$ cat config.mk
export PLATFORM = ihp-sg13g2
export DESIGN_NAME = sequence_pattern_generator
export DESIGN_NICKNAME = d
export VERILOG_FILES = /design/src/rtl/seqgen_pkg.sv /design/src/rtl/seqgen_down_counter.sv /design/src/rtl/sequence_pattern_generator.sv
export SDC_FILE = /design/constraint.sdc
export NUM_CORES = 1
export LEC_CHECK = 0
export BUFFER_PORTS_ARGS = -buffer_cell sg13g2_buf_2
export CAP_MARGIN = 30
export CORE_MARGIN = 18
export CORE_UTILIZATION = 45
export DETAILED_ROUTE_END_ITERATION = 12
export PLACE_DENSITY_LB_ADDON = 0.05
export SYNTH_ARGS = -nofsm -noshare
export SYNTH_HDL_FRONTEND = slang
export SYNTH_SLANG_ARGS = --single-unit
$ cat constraint.sdc
create_clock -name clk -period 1.4 [get_ports clk]
set_input_delay 0.28 -clock clk [delete_from_list [all_inputs] [get_ports clk]]
set_output_delay 0.28 -clock clk [all_outputs]
set_load 0.05 [all_outputs]
$ cat src/rtl/seqgen_pkg.sv
// seqgen_pkg: shared state encoding, default parameters and frame length for the pattern generator
//   SEQGEN_PARITY_EN adds one odd-parity bit to every frame.
package seqgen_pkg;
  typedef enum logic [1:0] {IDLE = 2'd0, SEND = 2'd1, GAP = 2'd2} state_t;
  localparam int DEF_PAT_W = 3;
  localparam logic [2:0] DEF_PATTERN = 3'b111;
  localparam int DEF_CNT_W = 8;
  localparam int DEF_GAP_W = 4;
`ifdef SEQGEN_PARITY_EN
  localparam int PAR_BITS = 1;
`else
  localparam int PAR_BITS = 0;
`endif
  function automatic int frame_len(input int pat_w);
    return pat_w + PAR_BITS;
  endfunction
endpackage

$ cat src/rtl/seqgen_down_counter.sv
// seqgen_down_counter: loadable down-counter that stops at zero and flags it
//   clk, rst (async active-low), load/val (load wins), dec, zero (count is 0)
module seqgen_down_counter #(
  parameter int W = 4
) (
  input  logic         clk,
  input  logic         rst,
  input  logic         load,
  input  logic         dec,
  input  logic [W-1:0] val,
  output logic         zero
);
  logic [W-1:0] cnt;
  assign zero = cnt == '0;
  always_ff @(posedge clk or negedge rst)
    if (!rst) cnt <= '0;
    else if (load) cnt <= val;
    else if (dec && !zero) cnt <= cnt - 1'b1;
endmodule

$ cat src/rtl/sequence_pattern_generator.sv
// sequence_pattern_generator: serializes PATTERN MSB-first, repeat_cnt times with gap_len idle cycles between frames
//   in:  clk, rst (async active-low), start, repeat_cnt, gap_len, abort
//   out: dout, dvalid, busy, done (all registered, one cycle behind the FSM state)
//   SEQGEN_PARITY_EN: each frame ends with an odd-parity bit (~^PATTERN)
module sequence_pattern_generator
  import seqgen_pkg::*;
#(
  parameter int              PAT_W   = DEF_PAT_W,
  parameter logic [PAT_W-1:0] PATTERN = PAT_W'(DEF_PATTERN),
  parameter int              CNT_W   = DEF_CNT_W,
  parameter int              GAP_W   = DEF_GAP_W
) (
  input  logic             clk,
  input  logic             rst,
  input  logic             start,
  input  logic [CNT_W-1:0] repeat_cnt,
  input  logic [GAP_W-1:0] gap_len,
  input  logic             abort,
  output logic             dout,
  output logic             dvalid,
  output logic             busy,
  output logic             done
);
  localparam int FL = frame_len(PAT_W);
  localparam int IW = $clog2(FL);
`ifdef SEQGEN_PARITY_EN
  localparam logic [FL-1:0] FRAME = {PATTERN, ~^PATTERN};
`else
  localparam logic [FL-1:0] FRAME = PATTERN;
`endif
  state_t st, st_n;
  logic [FL-1:0] sr;
  logic [GAP_W-1:0] gap_q;
  logic ld_cfg, ld_bit, dec_bit, ld_gap, dec_gap, ld_rep, dec_rep, ld_sr, sh_sr, fin, fin_q;
  logic bit_z, gap_z, rep_z;
  seqgen_down_counter #(.W(IW)) u_bit (
    .clk(clk), .rst(rst), .load(ld_bit), .dec(dec_bit), .val(IW'(FL - 1)), .zero(bit_z)
  );
  seqgen_down_counter #(.W(GAP_W)) u_gap (
    .clk(clk), .rst(rst), .load(ld_gap), .dec(dec_gap), .val(gap_q - 1'b1), .zero(gap_z)
  );
  // holds repetitions remaining after the current frame, so zero means last frame
  seqgen_down_counter #(.W(CNT_W)) u_rep (
    .clk(clk), .rst(rst), .load(ld_rep), .dec(dec_rep),
    .val(repeat_cnt == '0 ? '0 : repeat_cnt - 1'b1), .zero(rep_z)
  );
  always_comb begin
    st_n = st;
    ld_cfg = 1'b0;
    ld_bit = 1'b0;
    dec_bit = 1'b0;
    ld_gap = 1'b0;
    dec_gap = 1'b0;
    ld_rep = 1'b0;
    dec_rep = 1'b0;
    ld_sr = 1'b0;
    sh_sr = 1'b0;
    fin = 1'b0;
    case (st)
      IDLE: if (start && !abort) begin
        st_n = SEND;
        ld_cfg = 1'b1;
        ld_bit = 1'b1;
        ld_rep = 1'b1;
        ld_sr = 1'b1;
      end
      SEND: if (abort) st_n = IDLE;
      else begin
        sh_sr = 1'b1;
        dec_bit = 1'b1;
        if (bit_z) begin
          if (rep_z) begin
            st_n = IDLE;
            fin = 1'b1;
          end else begin
            dec_rep = 1'b1;
            if (gap_q != '0) begin
              st_n = GAP;
              ld_gap = 1'b1;
            end else begin
              ld_bit = 1'b1;
              ld_sr = 1'b1;
            end
          end
        end
      end
      GAP: if (abort) st_n = IDLE;
      else if (gap_z) begin
        st_n = SEND;
        ld_bit = 1'b1;
        ld_sr = 1'b1;
      end else dec_gap = 1'b1;
      default: st_n = IDLE;
    endcase
  end
  always_ff @(posedge clk or negedge rst)
    if (!rst) begin
      st <= IDLE;
      sr <= '0;
      gap_q <= '0;
      fin_q <= 1'b0;
      dout <= 1'b0;
      dvalid <= 1'b0;
      busy <= 1'b0;
      done <= 1'b0;
    end else begin
      st <= st_n;
      sr <= ld_sr ? FRAME : sh_sr ? {sr[FL-2:0], 1'b0} : sr;
      gap_q <= ld_cfg ? gap_len : gap_q;
      // done trails the last bit by one cycle because outputs lag the state
      fin_q <= fin;
      done <= fin_q;
      dout <= st == SEND && !abort && sr[FL-1];
      dvalid <= st == SEND && !abort;
      busy <= st != IDLE && !abort;
    end
endmodule
# ---- Yosys cells after proc, flatten, opt, wreduce, memory -nomap -nowiden
# Cells that the tools add are included.
dict set report word_totals {
  reg_bits 28
  word_cells 89
}
dict set report op_classes {
  n_addsub 5
  eq_ne 6
  mux 44
  n_reduce_logical 23
}
# operator n
set ops {}
lappend ops {{$mux W1} 26}
lappend ops {{$mux W8} 3}
lappend ops {{$mux W2} 9}
lappend ops {{$logic_not A8 Y1} 2}
lappend ops {{$sub A8 B1 Y8 const B} 2}
lappend ops {{$reduce_bool A2 Y1} 5}
lappend ops {{$mux W4} 2}
lappend ops {{$sub A4 B1 Y4 const B} 2}
lappend ops {{$logic_and A1 B1 Y1} 7}
lappend ops {{$mux W3} 2}
lappend ops {{$ne A3 B2 Y1 const B} 2}
lappend ops {{$pmux W2 S3} 1}
lappend ops {{$logic_not A1 Y1} 4}
lappend ops {{$logic_not A2 Y1} 2}
lappend ops {{$logic_not A4 Y1} 1}
lappend ops {{$ne A4 B3 Y1 const B} 1}
lappend ops {{$reduce_and A4 Y1} 1}
lappend ops {{$reduce_bool A4 Y1} 1}
lappend ops {{$pmux W1 S3} 1}
lappend ops {{$eq A2 B1 Y1 const B} 1}
lappend ops {{$eq A2 B2 Y1 const B} 1}
lappend ops {{$ne A2 B2 Y1 const B} 1}
lappend ops {{$sub A2 B1 Y2 const B} 1}

# ---- Depth between registers and ports, before layout
# Gate-level depths: netlist of the first run.
dict set report depth {
  word_depth 8
  depth_mapped 6
  mapped_depth_nobuf 6
}

# ---- Modules after synthesis
# From an unflattened synthesis of the first run, not the netlist that was laid out.
dict set report unflattened {
  cells_unflattened 175
  area_unflattened_um2 2848.4
}
# module n_inst cells_each area_each_um2 seq_area_each_um2
set modules_own_cells {}
lappend modules_own_cells {sequence_pattern_generator 1 88 1424.3 685.8}
lappend modules_own_cells {{seqgen_down_counter at u_rep} 1 52 845.4 391.9}
lappend modules_own_cells {{seqgen_down_counter at u_gap} 1 24 402.8 196.0}
lappend modules_own_cells {{seqgen_down_counter at u_bit} 1 11 176.0 98.0}

# ---- Worst setup path before layout of the first run
# OpenSTA, ideal clock, no wires.
dict set report synth_timing {
  kind {register to register}
  startpoint {register u_rep.cnt[0]}
  endpoint {register u_rep.cnt[6]}
  setup_ps 122
  t_arrival_ps 954
  required_ps 1278
  setup_slack_ps 324
  path_stages_with_launch 6
  path_cell_list {dfrbpq_1 -> or4_2 -> or2_2 -> nor3_2 -> mux2_1 -> mux2_1}
}
dict set report synth_via {
  elab_chain_cells 7
}
# element line
set synth_lines {}
lappend synth_lines {{start: declaration} seqgen_down_counter.sv:13} ;# logic [W-1:0] cnt;
lappend synth_lines {{start signal: assignment} seqgen_down_counter.sv:17} ;# else if (load) cnt <= val;
lappend synth_lines {{start signal: assignment} seqgen_down_counter.sv:18} ;# else if (dec && !zero) cnt <= cnt - 1'b1;
lappend synth_lines {{$logic_not A8 Y1} seqgen_down_counter.sv:14} ;# assign zero = cnt == '0;
lappend synth_lines {{$mux W1} sequence_pattern_generator.sv:72} ;# if (rep_z) begin
lappend synth_lines {{$mux W1} sequence_pattern_generator.sv:71} ;# if (bit_z) begin
lappend synth_lines {{$mux W1} sequence_pattern_generator.sv:67} ;# SEND: if (abort) st_n = IDLE;
lappend synth_lines {{$mux W1} sequence_pattern_generator.sv:59} ;# case (st)
lappend synth_lines {{$logic_and A1 B1 Y1} seqgen_down_counter.sv:18}
lappend synth_lines {{$reduce_bool A2 Y1 (no source line)} -}
# Parallel ways exist; a longest one is shown, timed or not. The select of a mux whose other input is x is not followed.
# A chain may end at the register's enable or synchronous reset.

# ---- Final worst setup path of the first run
dict set report layout_timing {
  startpoint {register u_rep.cnt[5]}
  endpoint {register u_bit.cnt[0]}
}
dict set report layout_via {
  elab_chain_cells 6
}
# element line
set layout_lines {}
lappend layout_lines {{$logic_not A8 Y1 *} seqgen_down_counter.sv:14}
lappend layout_lines {{$mux W1 *} sequence_pattern_generator.sv:72}
lappend layout_lines {{$mux W1 *} sequence_pattern_generator.sv:71}
lappend layout_lines {{$mux W1 *} sequence_pattern_generator.sv:67}
lappend layout_lines {{$pmux W1 S3 *} sequence_pattern_generator.sv:59}
lappend layout_lines {{$mux W2 / $reduce_bool A2 Y1 (equally long branches)} -}
lappend layout_lines {{end signal: assignment} seqgen_down_counter.sv:17}
lappend layout_lines {{end signal: assignment} seqgen_down_counter.sv:18}
lappend layout_lines {{end: declaration} seqgen_down_counter.sv:13}
# Mark *: on every way between the ends. The rest lies on a longest branch, timed or not.

==> flow_summary.rst, run 1 <==
.. list-table::
   :header-rows: 1

   * - Metric
     - Value
   * - Core occupancy in the finished layout
     - 50.5%
   * - Max-slew violations
     - 0
   * - Clock root buffer master
     - sg13g2_buf_4
   * - Clk pwr share
     - 11.1%
   * - Number of unique standard cell types used by synthesis
     - 33
   * - Post-synthesis share of cell area spent on xor and xnor gates
     - 2.99%
   * - Post-cts resize count
     - 0
   * - Count of routing violations after the opening detailed-route iteration
     - 42
   * - Std cell rows
     - 21
   * - Area fraction of the dominant cell type after synthesis
     - 47.2%
   * - Detailed Routing Iterations Pass 1
     - 4
   * - Global-route wire length before repair
     - 8040 um
   * - Pin count of the biggest net entering global routing
     - 9
   * - Non-Filler Instances
     - 210
   * - Pins over their fanout limit
     - 0
   * - Proportion of synthesized area in mux cells
     - 4.43%
   * - Main combinational cell family by area after synthesis
     - simple AND/OR/NAND/NOR gates
   * - Area growth syn-to-layout
     - 9.79%
   * - Deepest level of the CTS H-tree
     - 2
   * - Relative slew slack
     - 89.7%
   * - Mean instance size in the synthesized netlist
     - 16.2 sq um
   * - Leakage
     - 0.207 uW
   * - Count of antenna-violating nets left after detailed routing
     - 0
   * - CTS hold repair buffers
     - 0
   * - Worst Hold Slack
     - 198 ps
   * - Post-CTS setup buffer count
     - 0
   * - Cell taking the most area after synthesis
     - sg13g2_dfrbpq_1
   * - Result of the run
     - finished, final reports clean
   * - Setup repair after global routing missed its margin
     - false
   * - Placed cell count
     - 205
   * - Internal power
     - 1960 uW
   * - Clock slew at the register clock pins of the worst setup and hold paths
     - 60 ps
   * - Top flip-flop cell by instance count after synthesis
     - sg13g2_dfrbpq_1
   * - Total clock buffers created by CTS
     - 5
   * - Hold Crit Class
     - register to register
   * - Die Height
     - 116 um
   * - Power share of the sequential group
     - 62.7%
   * - Clock period minus worst slack
     - 1230 ps
   * - Power density over the cells
     - 840 nW/um^2
   * - Count of boundary I/O pins
     - 20
   * - Final estimated routing congestion in global placement
     - 0.490
   * - Sw Share
     - 26.9%
   * - F_max
     - 811 MHz
   * - Core area
     - 6330 sq um
   * - Fraction of layout instances using a drive strength above 1
     - 16.7%
   * - Effective utilization at floorplan
     - 46.0%
   * - Period Utilization, post-route
     - 88.1%
   * - Total track usage
     - 5.07%
   * - Worst-case vdd ir drop
     - 0.00423 V
   * - Summed negative setup slack over all endpoints
     - 0 ps
   * - Number of buffers inserted by port buffering
     - 19
   * - Synthesized Nets
     - 196
   * - DP Worst Slack
     - 134 ps
   * - Kind of launch point of the worst setup path
     - register
   * - Die Footprint
     - 13500 sq um
   * - Routed vias
     - 1338
   * - Final setup violation count
     - 0
   * - Residual DRC count
     - 0
   * - Detailed-route vias per instance
     - 6.37
   * - Number of antenna cells inserted
     - 0
   * - Max-cap check violation count
     - 0
   * - Post-synthesis simple-gate area fraction
     - 30.9%
   * - Most frequent cells after synthesis
     - sg13g2_dfrbpq_1 (28), sg13g2_o21ai_1 (23), sg13g2_nand2_1 (15), sg13g2_nor2_1 (15), sg13g2_nor3_1 (12)
   * - Die W
     - 116 um
   * - Total number of yosys warnings
     - 1
   * - Data arrival time of the critical path
     - 1310 ps
   * - HPWL after detailed placement
     - 3780 um
   * - Post-synth design cell area
     - 2910 sq um
   * - Proportion of synthesized chip area in sequential cells
     - 47.2%
   * - Number of antenna violations at the first check in global routing
     - 0
   * - Critical path class
     - register to register
   * - Tap cell instance count
     - 0
   * - Transition time at the pin with the least slew margin
     - 259 ps
   * - Final number of hold-violating endpoints
     - 0
   * - Routed WL
     - 4860 um
   * - Highest net fanout along the worst path
     - 6
   * - Worst clock skew
     - 11.6 ps
   * - Number of sinks driven by the clock tree
     - 28
   * - Required time of the critical path
     - 1480 ps
   * - Complex-gate fraction of the synthesized area
     - 11.9%
   * - Fin worst setup slack
     - 167 ps
   * - TritonCTS clock tree
     - done
   * - Switching power of the nets
     - 722 uW
   * - Register bit count reported by yosys
     - 28
   * - DR WL/cell
     - 23.1 um
   * - Clock Path Buffers
     - 2
   * - Post-synthesis cell count
     - 180
   * - Most used standard cell by instance count after synthesis
     - sg13g2_dfrbpq_1
   * - Global route total overflow
     - 0
   * - Critical Path Sink Type
     - register
   * - Logic pwr share
     - 26.3%
   * - Layout Nets
     - 228
   * - Number of global-route vias before repair
     - 1390
   * - Clock latency of the later-clocked register in the worst-skew pair
     - 200 ps
   * - Biggest area contributors in the synthesized netlist
     - sg13g2_dfrbpq_1 (47%), sg13g2_o21ai_1 (7.2%), sg13g2_nand2_1 (3.7%), sg13g2_nor2_1 (3.7%), sg13g2_mux2_1 (3.7%)
## power groups by stage
stage                     combinational (uW)  sequential (uW)  clock, uW
after floorplan                          530             1670          0
after global routing                     788             1710        334
after detailed placement                 699             1700          0
after CTS                                704             1680        305
final                                    705             1680        297
after global placement                   697             1690          0
## worst paths after layout
check	from	end	slack (ps)	cells after the start
setup / recovery	u_rep.cnt[5]	u_bit.cnt[0]	170	5
hold / removal	fin_q	done	200	0
setup reg to reg	u_rep.cnt[5]	u_bit.cnt[0]	170	5
hold reg to reg	fin_q	done	200	0
max in group asynchronous	rst	fin_q	730	2
min in group asynchronous	rst	gap_q[3]	330	1
## layer usage
| metal | GRT usage, % | part of all wire [%] | up-vias | routed length, um |
|---|---|---|---|---|
| Metal1 | - | - | 724 | - |
| Metal2 | 12.1 | 52 | 598 | 2550 |
| Metal5 | 0 | 0 | - | 0 |
| Metal3 | 8.61 | 46 | 16 | 2240 |
| Metal4 | 0 | 1.5 | 0 | 73 |
## layout make-up
type | count | area [sq um]
repair buffers | 28 | 240
inverters | 9 | 49.0
flip-flops and latches | 28 | 1370
multi-input cells | 140 | 1460
clock buffers | 5 | 72.6
fillers | 382 | 3130
## critical path, cell delays in order (launching register included)
cell and delay (ps):
sg13g2_dfrbpq_1 230, sg13g2_nor4_2 240, sg13g2_nor2b_1 250, sg13g2_nor2_2 120
sg13g2_a21oi_2 150, sg13g2_and2_1 110
## cells by family (layout without fill, tap and decap cells)
| group | count (synthesis) | in the layout |
|---|---|---|
| AO/OA/AOI/OAI | 35 | 35 |
| XOR/XNOR | 6 | 6 |
| buffers and inverters | 12 | 42 |
| flip-flops | 28 | 28 |
| multiplexers | 7 | 7 |
| AND/OR/NAND/NOR | 92 | 92 |
## cell usage in the layout (no fill, tap or decap), drive strengths merged, types with 3 or more instances in the layout
master,count
nand2b,5
and2,5
or4,6
dfrbpq,28
nand3b,4
a21o,3
xnor2,5
a21oi,4
a22oi,4
inv,9
mux2,7
nand2,15
or2,4
nor2,16
nand3,9
nor2b,5
o21ai,23
nor3,14
nor4,3
buf,33
## through the flow
step	cell area, sq um	power [uW]
global route	3190	2830
global placement	3120	2380
CTS	3190	2690
detailed placement	3120	2400
finish	3190	2680
floorplan	2910	2200
## flip-flops by register name (all words and copies together) (netlist names)
signal     flops
done           1
gap_q          4
u_rep.cnt      8
u_bit.cnt      2
busy           1
dvalid         1
dout           1
st             2
fin_q          1
u_gap.cnt      4
sr             3
Power figures use the tool's default switching activity.
==> inputs of run 2 (changes only) <==
--- a/config.mk
+++ b/config.mk
@@ -13,4 +13,5 @@
 export PLACE_DENSITY_LB_ADDON = 0.05
 export SYNTH_ARGS = -nofsm -noshare
 export SYNTH_HDL_FRONTEND = slang
+export SYNTH_HIERARCHICAL = 1
 export SYNTH_SLANG_ARGS = --single-unit
==> run 2 against run 1 <==
Against the previous run: worst hold slack lost 2.1 ps; via count shrank 3.8%; cell count grew 2.4%; die area shrank 1.4%; highest routed layer unchanged; cell area grew 1.3%; first-iteration DRC count grew 95%.
==> flow_summary.rst, run 2 <==
.. list-table::
   :header-rows: 1

   * - Metric
     - Value
   * - Result of the run
     - finished, final reports clean
   * - Count of boundary I/O pins
     - 20
   * - Top Registers
     - u_rep/cnt x8, gap_q x4, u_gap/cnt x4
   * - HPWL after detailed placement
     - 3570 um
   * - Residual DRC count
     - 0
   * - Clock slew at the register clock pins of the worst setup and hold paths
     - 50 ps
   * - Largest reg by FF count
     - u_rep/cnt
   * - Largest register FFs
     - 8
   * - Relative slew slack
     - 90.4%
   * - Detailed-route vias per instance
     - 5.99
   * - Post-synthesis cell count
     - 175
   * - Total area of multi-input combinational cells
     - 1360 sq um
   * - Worst clock skew
     - 6.39 ps
   * - Power density over the cells
     - 805 nW/um^2
   * - Number of antenna cells inserted
     - 0
   * - Most frequent cells in the layout
     - sg13g2_dfrbpq_1 (28), sg13g2_buf_2 (19), sg13g2_buf_1 (17), sg13g2_o21ai_1 (15), sg13g2_inv_1 (14)
   * - Max-cap check violation count
     - 0
   * - Area growth syn-to-layout
     - 13.5%
   * - Core area
     - 5990 sq um
   * - Synthesized Nets
     - 191
   * - Clock period minus worst slack
     - 1240 ps
   * - Critical Path Source
     - u_rep/cnt[5]
   * - Final setup violation count
     - 0
   * - Number of antenna violations at the first check in global routing
     - 0
   * - Total clock buffers created by CTS
     - 5
   * - Register bit count reported by yosys
     - 28
   * - Hold Path End
     - done
   * - Setup repair after global routing missed its margin
     - true
   * - Critical path class
     - register to register
   * - Core occupancy in the finished layout
     - 54.0%
   * - Power share of the sequential group
     - 64.6%
   * - Clock latency of the later-clocked register in the worst-skew pair
     - 200 ps
   * - Hold Crit Class
     - register to register
   * - Worst-case vdd ir drop
     - 0.00448 V
   * - Proportion of synthesized chip area in sequential cells
     - 48.2%
   * - Global-route wire length before repair
     - 7470 um
   * - Effective utilization at floorplan
     - 47.6%
   * - Endpoint of the most critical register-to-register path
     - u_rep/cnt[6]
   * - Total track usage
     - 4.82%
   * - Max-slew violations
     - 0
   * - DR WL/cell
     - 20.9 um
   * - Pins over their fanout limit
     - 0
   * - Sw Share
     - 25.0%
   * - Fraction of layout instances using a drive strength above 1
     - 17.2%
   * - Total number of yosys warnings
     - 6
   * - F_max
     - 808 MHz
   * - Pin count of the biggest net entering global routing
     - 9
   * - Count of routing violations after the opening detailed-route iteration
     - 82
   * - Transition time at the pin with the least slew margin
     - 242 ps
   * - Biggest area contributors in the synthesized netlist
     - sg13g2_dfrbpq_1 (48%), sg13g2_mux2_1 (6.4%), sg13g2_o21ai_1 (4.8%), sg13g2_nor2_1 (3.6%), sg13g2_a21oi_1 (3.5%)
   * - Final number of hold-violating endpoints
     - 0
   * - Detailed Routing Iterations Pass 1
     - 4
   * - Cell count of the worst hold path
     - 0
   * - Data arrival time of the critical path
     - 1320 ps
   * - Period Utilization, post-route
     - 88.4%
   * - Worst Hold Slack
     - 196 ps
   * - Cell taking the most area after synthesis
     - sg13g2_dfrbpq_1
   * - Start point of the worst hold path
     - fin_q
   * - Required time of the critical path
     - 1490 ps
   * - Post-synth design cell area
     - 2850 sq um
   * - Clock Path Buffers
     - 2
   * - Std cell rows
     - 20
   * - Overall Power
     - 2600 uW
   * - Most common cell after layout, fill and taps aside
     - sg13g2_dfrbpq_1
   * - Mean instance size in the synthesized netlist
     - 16.3 sq um
   * - Die W
     - 116 um
   * - Routed WL
     - 4500 um
   * - Layout Nets
     - 233
   * - Number of unique standard cell types used by synthesis
     - 31
   * - Count of antenna-violating nets left after detailed routing
     - 0
   * - Kind of launch point of the worst setup path
     - register
   * - Final estimated routing congestion in global placement
     - 0.500
   * - Logic pwr share
     - 24.2%
   * - Routed vias
     - 1287
   * - Number of filler instances in the final layout
     - 344
   * - TritonCTS clock tree
     - done
   * - CTS hold repair buffers
     - 0
   * - Internal power
     - 1950 uW
   * - Global route total overflow
     - 0
   * - Deepest level of the CTS H-tree
     - 2
   * - Area fraction of the dominant cell type after synthesis
     - 48.2%
   * - Leakage
     - 0.187 uW
   * - Top flip-flop cell by instance count after synthesis
     - sg13g2_dfrbpq_1
   * - R2r setup slk
     - 160 ps
   * - Number of sinks driven by the clock tree
     - 28
   * - Tap cell instance count
     - 0
   * - Combined flip-flop and latch cell area
     - 1370 sq um
   * - Die Height
     - 116 um
   * - Switching power of the nets
     - 650 uW
   * - Critical Path Sink Type
     - register
   * - Most frequent cells after synthesis
     - sg13g2_dfrbpq_1 (28), sg13g2_o21ai_1 (15), sg13g2_inv_1 (14), sg13g2_nor2_1 (14)
   * - Worst R2R Path Depth
     - 9
   * - Clk pwr share
     - 11.2%
   * - Number of buffers inserted by port buffering
     - 19
   * - Clock root buffer master
     - sg13g2_buf_4
   * - Die Footprint
     - 13400 sq um
   * - Highest net fanout along the worst path
     - 4
   * - Most used standard cell by instance count after synthesis
     - sg13g2_dfrbpq_1
   * - Number of global-route vias before repair
     - 1297
   * - Worst R2R Start
     - u_rep/cnt[5]
-- run 2: power by group through the flow --
| stage | registers [uW] | clock network (uW) | logic (uW) |
|---|---|---|---|
| after detailed placement | 1690 | 0 | 621 |
| final | 1680 | 290 | 630 |
| after global routing | 1710 | 328 | 712 |
| after CTS | 1670 | 304 | 626 |
| after floorplan | 1670 | 0 | 447 |
| after global placement | 1680 | 0 | 607 |
-- run 2: timing repair --
| action | in CTS | in global routing |
|---|---|---|
| setup buffers | 0 | 2 |
| resized for setup | 0 | 2 |
| endpoints found under the setup margin | 0 | 11 |
-- run 2: kinds of logic (layout without fill, tap and decap cells) --
group | Yosys count | in the layout | share of synthesized area, %
xor+xnor | 5 | 5 | 2.55
buf+inv | 18 | 58 | 3.95
mux | 10 | 10 | 6.37
compound gates | 33 | 33 | 11.0
simple gates | 79 | 79 | 27.5
flops | 28 | 28 | 48.2
other cells | 2 | 2 | 0.510
-- run 2: worst max-delay path, cell delays in order, from the launching register on --
cell and delay [ps]:
sg13g2_dfrbpq_1 210, sg13g2_nor4_2 190, sg13g2_nand2_1 110, sg13g2_inv_2 40, sg13g2_nand2b_1 90, sg13g2_nor2_2 50
sg13g2_nor2b_1 80, sg13g2_nand3b_1 70, sg13g2_mux2_1 170, sg13g2_mux2_1 120
-- run 2: area by class of cell --
type	count	area share, %
inverter	16	2.81
timing repair buffer	37	9.88
clock buffer	5	2.24
sequential	28	42.4
multi-input combinational	127	42.2
tie	2	0.449
-- run 2: routing by layer --
| layer | GRT usage (%) | routed length, um | up-vias | share of wire, % |
|---|---|---|---|---|
| Metal1 | - | - | 710 | - |
| Metal2 | 12.7 | 2560 | 563 | 57 |
| Metal3 | 7.26 | 1890 | 14 | 42 |
| Metal4 | 0 | 42 | 0 | 0.93 |
| Metal5 | 0 | 0 | - | 0 |
-- run 2: stage by stage --
stage,instance area [sq um],worst slack [ps],instances,setup TNS (ps)
6_report,3230,162,215,0
5_1_grt,3230,-0.792,215,-0.792
4_1_cts,3200,103,213,0
3_5_place_dp,3130,72.0,208,0
3_3_place_gp,3130,96.4,208,0
2_1_floorplan,2850,123,175,0
-- run 2: worst max-delay path by stage --
stage / endpoint / depth (start not counted) / slack [ps]
2_1_floorplan: u_rep/cnt[4] / 7 / 120
3_3_place_gp: u_rep/cnt[6] / 8 / 100
3_5_place_dp: u_rep/cnt[6] / 8 / 70
4_1_cts: u_rep/cnt[6] / 9 / 100
5_1_grt: u_rep/cnt[6] / 9 / -0.8
6_report: u_rep/cnt[6] / 9 / 160
